===== src/rtl/instr_word_encoder_if.sv =====
// Request/write-port bundle for the instruction word encoder: symbolic request
// in, encoded memory write and fill status out.
interface instr_word_encoder_if #(
    parameter int ADDR_W = 8
);
    logic              clear;
    logic              in_valid;
    logic              in_ready;
    logic [3:0]        in_op;
    logic [4:0]        in_rs;
    logic [4:0]        in_rt;
    logic [4:0]        in_rd;
    logic [15:0]       in_imm;
    logic [25:0]       in_target;
    logic              mem_we;
    logic [ADDR_W-1:0] mem_addr;
    logic [31:0]       mem_wdata;
    logic [ADDR_W:0]   count;
    logic              full;
    logic              err;

    modport master (
        output clear, in_valid, in_op, in_rs, in_rt, in_rd, in_imm, in_target,
        input  in_ready, mem_we, mem_addr, mem_wdata, count, full, err
    );

    modport slave (
        input  clear, in_valid, in_op, in_rs, in_rt, in_rd, in_imm, in_target,
        output in_ready, mem_we, mem_addr, mem_wdata, count, full, err
    );
endinterface


===== src/rtl/instr_word_encoder.sv =====
// Packs symbolic MIPS requests into 32-bit words and writes them to consecutive
// instruction-memory addresses; one word per two cycles, in_ready low while writing or full.
module instr_word_encoder #(
    parameter int ADDR_W    = 8,
    parameter int BASE_ADDR = 0
) (
    input  logic                 clk,
    input  logic                 rst,
    instr_word_encoder_if.slave  bus
);
    typedef enum logic [1:0] {
        IDLE  = 2'd0,
        WRITE = 2'd1,
        FULL  = 2'd2
    } state_t;

    localparam logic [ADDR_W:0]   DEPTH = {1'b1, {ADDR_W{1'b0}}};
    localparam logic [ADDR_W-1:0] BASE  = BASE_ADDR[ADDR_W-1:0];

    state_t            state;
    logic [ADDR_W-1:0] ptr;
    logic [ADDR_W:0]   cnt;
    logic [31:0]       word_q;
    logic              full_q;
    logic              err_q;

    logic              enc_legal;
    logic [31:0]       enc_word;

    // Opcode/funct map shared with the core's main decoder.
    always_comb begin
        enc_legal = 1'b1;
        enc_word  = 32'd0;
        case (bus.in_op)
            4'd0:  enc_word = {6'b000000, bus.in_rs, bus.in_rt, bus.in_rd, 5'b00000, 6'b100000};
            4'd1:  enc_word = {6'b000000, bus.in_rs, bus.in_rt, bus.in_rd, 5'b00000, 6'b100010};
            4'd2:  enc_word = {6'b000000, bus.in_rs, bus.in_rt, bus.in_rd, 5'b00000, 6'b100100};
            4'd3:  enc_word = {6'b000000, bus.in_rs, bus.in_rt, bus.in_rd, 5'b00000, 6'b100101};
            4'd4:  enc_word = {6'b000000, bus.in_rs, bus.in_rt, bus.in_rd, 5'b00000, 6'b100110};
            4'd5:  enc_word = {6'b000000, bus.in_rs, bus.in_rt, bus.in_rd, 5'b00000, 6'b101010};
            4'd6:  enc_word = {6'b001000, bus.in_rs, bus.in_rt, bus.in_imm};
            4'd7:  enc_word = {6'b100011, bus.in_rs, bus.in_rt, bus.in_imm};
            4'd8:  enc_word = {6'b101011, bus.in_rs, bus.in_rt, bus.in_imm};
            4'd9:  enc_word = {6'b000100, bus.in_rs, bus.in_rt, bus.in_imm};
            4'd10: enc_word = {6'b000101, bus.in_rs, bus.in_rt, bus.in_imm};
            4'd11: enc_word = {6'b001111, 5'b00000, bus.in_rt, bus.in_imm};
            4'd12: enc_word = {6'b001101, bus.in_rs, bus.in_rt, bus.in_imm};
            4'd13: enc_word = {6'b000010, bus.in_target};
            4'd14: enc_word = {6'b000011, bus.in_target};
            default: enc_legal = 1'b0;
        endcase
    end

    always_ff @(posedge clk or posedge rst) begin
        if (rst) begin
            state  <= IDLE;
            ptr    <= BASE;
            cnt    <= '0;
            word_q <= 32'd0;
            full_q <= 1'b0;
            err_q  <= 1'b0;
        end else begin
            err_q <= 1'b0;
            if (bus.clear) begin
                // Restart wins over any pending write or request.
                state  <= IDLE;
                ptr    <= BASE;
                cnt    <= '0;
                full_q <= 1'b0;
            end else begin
                case (state)
                    IDLE: begin
                        if (bus.in_valid) begin
                            if (enc_legal) begin
                                word_q <= enc_word;
                                state  <= WRITE;
                            end else begin
                                err_q <= 1'b1;
                            end
                        end
                    end
                    WRITE: begin
                        ptr <= ptr + 1'b1;
                        cnt <= cnt + 1'b1;
                        if (cnt + 1'b1 == DEPTH) begin
                            state  <= FULL;
                            full_q <= 1'b1;
                        end else begin
                            state <= IDLE;
                        end
                    end
                    FULL:    state <= FULL;
                    default: state <= IDLE;
                endcase
            end
        end
    end

    // clear gates the handshake and the write strobe within the same cycle.
    assign bus.in_ready  = (state == IDLE) && !bus.clear;
    assign bus.mem_we    = (state == WRITE) && !bus.clear;
    assign bus.mem_addr  = ptr;
    assign bus.mem_wdata = word_q;
    assign bus.count     = cnt;
    assign bus.full      = full_q;
    assign bus.err       = err_q;
endmodule


===== src/flat_wrapper.sv =====
// flat-port wrapper written by rule: the top's interface ports become plain ports
module instr_word_encoder_flat 
#(
    parameter int ADDR_W    = 8,
    parameter int BASE_ADDR = 0
)
  (clk, rst, bus_clear, bus_in_valid, bus_in_op, bus_in_rs, bus_in_rt, bus_in_rd, bus_in_imm, bus_in_target, bus_in_ready, bus_mem_we, bus_mem_addr, bus_mem_wdata, bus_count, bus_full, bus_err);
  instr_word_encoder_if #(.ADDR_W(ADDR_W)) bus_i ();
  input  logic clk;
  input  logic rst;
  input wire logic [$bits(bus_i.clear)-1:0] bus_clear;
  input wire logic [$bits(bus_i.in_valid)-1:0] bus_in_valid;
  input wire logic [$bits(bus_i.in_op)-1:0] bus_in_op;
  input wire logic [$bits(bus_i.in_rs)-1:0] bus_in_rs;
  input wire logic [$bits(bus_i.in_rt)-1:0] bus_in_rt;
  input wire logic [$bits(bus_i.in_rd)-1:0] bus_in_rd;
  input wire logic [$bits(bus_i.in_imm)-1:0] bus_in_imm;
  input wire logic [$bits(bus_i.in_target)-1:0] bus_in_target;
  output wire logic [$bits(bus_i.in_ready)-1:0] bus_in_ready;
  output wire logic [$bits(bus_i.mem_we)-1:0] bus_mem_we;
  output wire logic [$bits(bus_i.mem_addr)-1:0] bus_mem_addr;
  output wire logic [$bits(bus_i.mem_wdata)-1:0] bus_mem_wdata;
  output wire logic [$bits(bus_i.count)-1:0] bus_count;
  output wire logic [$bits(bus_i.full)-1:0] bus_full;
  output wire logic [$bits(bus_i.err)-1:0] bus_err;
  assign bus_i.clear = bus_clear;
  assign bus_i.in_valid = bus_in_valid;
  assign bus_i.in_op = bus_in_op;
  assign bus_i.in_rs = bus_in_rs;
  assign bus_i.in_rt = bus_in_rt;
  assign bus_i.in_rd = bus_in_rd;
  assign bus_i.in_imm = bus_in_imm;
  assign bus_i.in_target = bus_in_target;
  assign bus_in_ready = bus_i.in_ready;
  assign bus_mem_we = bus_i.mem_we;
  assign bus_mem_addr = bus_i.mem_addr;
  assign bus_mem_wdata = bus_i.mem_wdata;
  assign bus_count = bus_i.count;
  assign bus_full = bus_i.full;
  assign bus_err = bus_i.err;
  instr_word_encoder #(.ADDR_W(ADDR_W), .BASE_ADDR(BASE_ADDR)) u_core (.clk(clk), .rst(rst), .bus(bus_i));
endmodule

===== config.mk =====
export PLATFORM = ihp-sg13g2
export DESIGN_NAME = instr_word_encoder_flat
export DESIGN_NICKNAME = d
export VERILOG_FILES = /design/src/rtl/instr_word_encoder_if.sv /design/src/rtl/instr_word_encoder.sv /design/src/flat_wrapper.sv
export SDC_FILE = /design/constraint.sdc
export NUM_CORES = 1
export LEC_CHECK = 0
export ABC_AREA = 1
export BUFFER_PORTS_ARGS = -buffer_cell sg13g2_buf_2
export CAP_MARGIN = 20
export CORE_MARGIN = 24
export CORE_UTILIZATION = 50
export DETAILED_ROUTE_END_ITERATION = 6
export PLACE_DENSITY_LB_ADDON = 0.08
export SYNTH_ARGS = -nofsm -noshare
export SYNTH_HDL_FRONTEND = slang
export SYNTH_SLANG_ARGS = --single-unit
export TNS_END_PERCENT = 5

===== constraint.sdc =====
create_clock -name clk -period 1.5 [get_ports clk]
set_input_delay 0.075 -clock clk [delete_from_list [all_inputs] [get_ports clk]]
set_output_delay 0.075 -clock clk [all_outputs]
set_load 0.02 [all_outputs]

==> key figures, run 1 <==
Floorplanning
  – Die W: about 150 µm
  – FP Rows: 25
  – Die ar.: 21800 µm²
  – Tap Count: 0
  – I/O pin cnt: between 100 and 150
  – Die Height: 148 µm
  – Starting density of the core: a little over half
  – CORE AREA: 9390 µm²

Logic synthesis
  – Synth Register Bits: between 50 and 60
  – Count leader, synth: nand2_1
  – Seq/Total Area, Yosys: roughly 50%
  – Mapped Avg Cell Area: roughly 15 µm²
  – Cells after synthesis: between 300 and 400
  – YS warnings: 1
  – Ys flop type: dfrbpq_1
  – Post-Syn Area: 4980 µm²
  – Synth area leaders: dfrbpq_1, a21oi_1, nand2_1
  – Yosys top cell by area: dfrbpq_1
  – Top cell type's share of synthesized area: between 50% and 60%
  – Synth top cells by count: nand2_1, dfrbpq_1, a21oi_1, nor2_1, inv_1
  – Netlist cell types: 27
  – Post-synth net total: slightly below 400

Detailed routing
  – DR WL/cell: ~25 µm
  – Top Layer Used: Metal4
  – Wire length on Metal2: 6730 µm
  – Drt pass-1 iters: 4
  – Via density: roughly 5.4
  – Via count: ~2600
  – Antenna-violating nets left: 0
  – Metal3 Routed Length: between 4000 and 5000 µm
  – DRT iter0 DRCs: 172
  – Residual DRC count: 0
  – Drt total wl: 12000 µm
  – Detail Route Metal4 WL: about 390 µm

Placed design
  – RePlAce Congestion: 0.547
  – Port Buf Inserts: around 120
  – Placed cell areas: roughly 6000 µm²
  – Dpl ws: roughly 0.25 ns
  – DP HPWL: just under 10000 µm

Cells and area
  – Nets: 540
  – Area growth syn-to-layout: 25.5%
  – Post-Route Utilization: 66.5%
  – N_diodes: 0
  – Layout fillers: between 500 and 600
  – Share of cells above drive strength 1: between 30% and 40%
  – Finished Cell Area: between 6000 and 7000 µm²

Clock network
  – CTS H-Tree Depth: 3
  – CTS clk-pin slew, worst paths: 0.05 ns
  – Post-CTS Setup Repair Bufs: 0
  – CTS tree: built
  – CTS root buffer: buf_4
  – Clock buffer depth: 2
  – Cts repair resizes: 0
  – Clk Latency, worst-skew pair: approximately 0.23 ns
  – CTS Buf Count: 9
  – Num Clock Sinks: 52

Power
  – Clk pwr share: roughly 16%
  – Pwr Density: just over 500 nW/µm²
  – Peak VDD IR: between 5000 and 6000 µV
  – Sw Ratio: a little over a fifth
  – Leak: 226 nW
  – Int Pwr: 2.53 mW
  – NetSw: just under 700 µW
  – Combinational power share: 17.8%
  – Pwr Total: around 3.2 mW
  – Seq pwr share: between 60% and 70%

STA
  – Rel. slew slack: 91.5%
  – Max-fanout violation count: 0
  – Post-layout min period: approximately 1.3 ns
  – Final Max Tran Viols: 0
  – Clock skew: roughly 0.0067 ns
  – Final period utilization: between 80 and 90%
  – Maximum clock frequency: between 700 and 800 MHz
  – Final setup TNS: 0 ns
  – Final Worst Setup Slack: 0.189 ns
  – Unrepaired setup endpoints after global routing: no
  – Setup violations, final: 0
  – Final hold violations: 0
  – Slew @ Worst Pin: approximately 0.21 ns

Worst setup path
  – Data required time of the critical path: between 1.5 and 2 ns
  – CP delay by family, top: buffers and inverters
  – Crit-path cells: dlygate4sd3_1, buf_2, nor3_2, nand2_1, nor2b_2, buf_2, buf_1, nor2_1, a21oi_1
  – Crit path max fanout: 8
  – Most frequent CP cell: buf_2
  – Cell count along the critical path: 9
  – CP Launch Type: primary input
  – Critical path's slowest cell: dlygate4sd3_1
  – Nature of the critical path endpoint: flop
  – Crit path DAT: roughly 1.4 ns
  – CP peak stage delay: about 0.37 ns
  – Reg2Reg Depth: 7
  – Crit path buf inv count: 4
  – CP Class: primary input to flop

Global route
  – GRT Total Usage: 7.45%
  – Largest net degree at the start of global routing: 9
  – GRT overflow: 0
  – First-pass GRT wire length: between 15000 and 20000 µm
  – Number of global-route vias before repair: 2686
  – Initial antenna violation count: 0

Job
  – # Max-Cap Violations: 0

Min path
  – Hold path cells: 3
  – Hold Path Class: primary input to flop

Status
  – Status: finished clean
## timing repair
| action | in CTS | in global routing |
|---|---|---|
| hold endpoints to repair | 2 | 6 |
| setup endpoints to repair | 0 | 0 |
| hold buffers | 1 | 6 |
## power groups by stage
stage	Clock, mW	Combinational (mW)	Sequential [mW]
3_5_place_dp	0	0.571	2.16
3_3_place_gp	0	0.567	2.15
2_1_floorplan	0	0.215	2.25
4_1_cts	0.548	0.576	2.13
5_1_grt	0.602	0.636	2.15
6_report	0.524	0.574	2.13
## final timing paths
| check | from | end | slack (ns) |
|---|---|---|---|
| max | bus_clear | u_core.bus.mem_wdata[25] | 0.19 |
| min in group asynchronous | rst | u_core.bus.mem_wdata[21] | 0.27 |
| min reg2reg | u_core.bus.mem_wdata[31] | u_core.bus.mem_wdata[31] | 0.29 |
| max reg2reg | u_core.state[0] | u_core.bus.mem_wdata[25] | 0.32 |
| min | bus_in_imm[14] | u_core.bus.mem_wdata[14] | 0.02 |
| max in group asynchronous | rst | u_core.bus.mem_addr[4] | 0.91 |
## state kept, by name, summed over array words and instances, names as in the netlist
signal / flops
u_core.state: 2
u_core.bus.mem_addr: 8
u_core.bus.count: 9
u_core.bus.mem_wdata: 31
u_core.bus.full: 1
u_core.bus.err: 1
## routing by layer
metal | vias to the layer above | GRT usage (%)
Metal1 | 1409 | -
Metal2 | 1133 | 20.0
Metal3 | 54 | 10.8
Metal4 | 0 | 0.126
Metal5 | - | 0
## logic make-up (layout without fill, tap and decap cells)
kind of cell / Yosys count / after routing / share of synthesized area (%)
buf+inv: 45 / 194 / 8.78
other cells: 1 / 1 / 0.146
flops: 52 / 52 / 51.2
simple gates: 158 / 158 / 26.0
compound gates: 72 / 72 / 13.9
## cell usage in the layout, fill, tap and decap left out, types with 8 or more instances in the layout
cell / count
a21oi_1: 51
a22oi_1: 9
buf_1: 23
buf_2: 119
buf_4: 9
dfrbpq_1: 52
inv_1: 32
nand2_1: 59
nand3_1: 10
nor2_1: 51
nor3_1: 10
o21ai_1: 8
## area by class of cell
| type | count | area, µm² | share of cell area, % |
|---|---|---|---|
| multi-input cells | 230 | 1990 | 31.8 |
| repair buffers | 149 | 1360 | 21.8 |
| clock inverters | 4 | 21.8 | 0.349 |
| flip-flops and latches | 52 | 2550 | 40.8 |
| tie cells | 1 | 7.26 | 0.116 |
| inverters | 32 | 192 | 3.08 |
| clock buffers | 9 | 131 | 2.09 |
## through the flow
stage	instances	hold slack (ns)
global route	477	0.00326
CTS	471	0.00484
global placement	457	0.236
floorplan	328	0.181
finish	477	0.0188
detailed placement	457	0.235
## worst min-delay path, delay by kind of cell
family,cells,cell delay [ns]
buf+inv,1,0.06
compound gates,1,0.05
simple gates,1,0.04
Note: power is estimated with default switching activity, not from simulation.
==> run 2: changes to the inputs <==
Settings changed: CORE_UTILIZATION 50 to 47.
==> run 2 against run 1 <==
- final cell count down 0.21%
- count of clock-buffer cells in the layout unchanged
- critical endpoint is now u_core.bus.mem_wdata[16]
- largest cell class unchanged
- power down 0.33%
==> key figures, run 2 (synthesis gave the netlist of run 1 again) <==
Placed design
  – DP HPWL: 9840 µm
  – Port Buf Inserts: around 120
  – Placed cell areas: approximately 6000 µm²
  – RePlAce Congestion: about 0.55
  – Dpl ws: between 0.2 and 0.3 ns

Worst setup path
  – Reg2reg start: u_core.state[0]
  – Crit path from: bus_clear
  – Worst R2R End: u_core.bus.mem_wdata[16]
  – Crit path DAT: between 1 and 1.5 ns
  – CP Launch Type: primary input
  – Data required time of the critical path: 1.61 ns
  – Nature of the critical path endpoint: flop
  – Crit path max fanout: 8
  – CP Class: primary input to flop
  – R2R Setup Slk: 0.36 ns
  – Reg2Reg Depth: 8

Global route
  – First-pass GRT wire length: between 15000 and 20000 µm
  – Number of global-route vias before repair: around 2700
  – Largest net degree at the start of global routing: 9
  – GRT Total Usage: under 10%
  – GRT overflow: 0
  – Initial antenna violation count: 0

STA
  – Post-layout min period: 1.28 ns
  – Final hold violations: 0
  – Final Max Tran Viols: 0
  – Setup violations, final: 0
  – Final period utilization: a little under nine tenths
  – Unrepaired setup endpoints after global routing: no
  – Slew @ Worst Pin: 0.252 ns
  – Final Worst Setup Slack: 0.223 ns
  – Clock skew: approximately 0.0044 ns
  – Max-fanout violation count: 0
  – Maximum clock frequency: ~780 MHz
  – Final setup TNS: 0 ns
  – Rel. slew slack: around nine tenths

Clock network
  – Cts repair resizes: 0
  – Num Clock Sinks: 52
  – Clock buffer depth: 2
  – CTS H-Tree Depth: 3
  – CTS Buf Count: 9
  – CTS clk-pin slew, worst paths: roughly 0.050 ns
  – CTS tree: built
  – CTS root buffer: buf_4
  – Hold_buf cts: 0
  – Post-CTS Setup Repair Bufs: 0
  – Clk Latency, worst-skew pair: about 0.23 ns

Power
  – Pwr Total: approximately 3.2 mW
  – NetSw: 688 µW
  – Leak: 272 nW
  – Seq pwr share: approximately 66%
  – Clk pwr share: between 10% and 20%
  – Combinational power share: between 10% and 20%
  – Pwr Density: ~520 nW/µm²
  – Sw Ratio: 21.4%
  – Peak VDD IR: 3220 µV
  – Int Pwr: approximately 2.5 mW

Cells and area
  – N_diodes: 0
  – Nets: approximately 540
  – Max FFs per register: 31
  – Finished Cell Area: 6190 µm²
  – Area of the multi-input gates: 1990 µm²
  – Most frequent cells in the layout: buf_2, nand2_1, dfrbpq_1
  – Share of cells above drive strength 1: about 32%
  – Commonest non-fill, non-tap cell in the layout: buf_2
  – Layout fillers: around 570
  – Area growth syn-to-layout: 24.4%
  – Register area: ~2500 µm²

Floorplanning
  – Die W: roughly 150 µm
  – Die ar.: 22800 µm²
  – CORE AREA: 10100 µm²
  – Starting density of the core: between 40 and 50%
  – FP Rows: 26
  – I/O pin cnt: 118
  – Die Height: around 150 µm
  – Tap Count: 0

Detailed routing
  – Metal3 Routed Length: 5020 µm
  – DR WL/cell: 24.4 µm
  – Antenna-violating nets left: 0
  – Detail Route Metal4 WL: 198 µm
  – Top Layer Used: Metal4
  – Wire length on Metal2: 6410 µm
  – Residual DRC count: 0
  – Via count: 2569
  – Drt total wl: roughly 12000 µm
  – DRT iter0 DRCs: around 120
  – Drt pass-1 iters: 4
  – Via density: roughly 5.4

Job
  – # Max-Cap Violations: 0

Min path
  – Hold endpoint: u_core.bus.mem_wdata[10]
  – Hold Startpoint: bus_in_imm[10]
  – Hold Path Class: primary input to flop
  – Hold path cells: 3

Status
  – Status: finished clean
## run 2: worst max-delay path, cell delays in order
cell           delay, ns
dlygate4sd3_1       0.37
buf_2               0.11
nor3_2              0.10
nand2_1             0.09
nor2b_2             0.08
buf_1               0.16
buf_1               0.16
buf_1               0.13
nor2_1              0.05
a21oi_1             0.06
## run 2: stage by stage
step / std cells / util, % / hold WS (ns)
floorplan: 328 / - / 0.181
global placement: 461 / 59.5 / 0.245
detailed placement: 461 / 59.5 / 0.251
CTS: 474 / 61.0 / 0.000805
global route: 476 / 61.3 / 0.00427
finish: 476 / 61.3 / 0.0191
## run 2: area by class of cell
cell class | count | share of cell area, %
flip-flops and latches | 52 | 41.1
multi-input cells | 230 | 32.1
repair buffers | 148 | 21.1
inverters | 32 | 3.11
clock buffers | 9 | 2.11
clock inverters | 4 | 0.352
tie cells | 1 | 0.117
## run 2: worst max-delay path by stage
stage | end | slack, ns | cells after the start
floorplan | u_core.bus.count[0] | 0.31 | 1
global placement | u_core.bus.mem_wdata[29] | 0.35 | 9
detailed placement | u_core.bus.mem_wdata[16] | 0.30 | 10
CTS | bus_mem_we | 0.35 | 5
global route | u_core.bus.mem_wdata[16] | 0.16 | 10
finish | u_core.bus.mem_wdata[16] | 0.22 | 10
## run 2: layer usage
metal	track usage (%)	up-vias
Metal2	18.1	1123
Metal5	0	-
Metal1	-	1398
Metal3	10.9	48
Metal4	0	0
## run 2: power groups by stage
stage / combinational [mW] / clock (mW) / sequential [mW]
floorplan: 0.215 / 0 / 2.25
global placement: 0.565 / 0 / 2.16
detailed placement: 0.572 / 0 / 2.16
CTS: 0.574 / 0.536 / 2.14
global route: 0.629 / 0.585 / 2.15
finish: 0.567 / 0.516 / 2.14
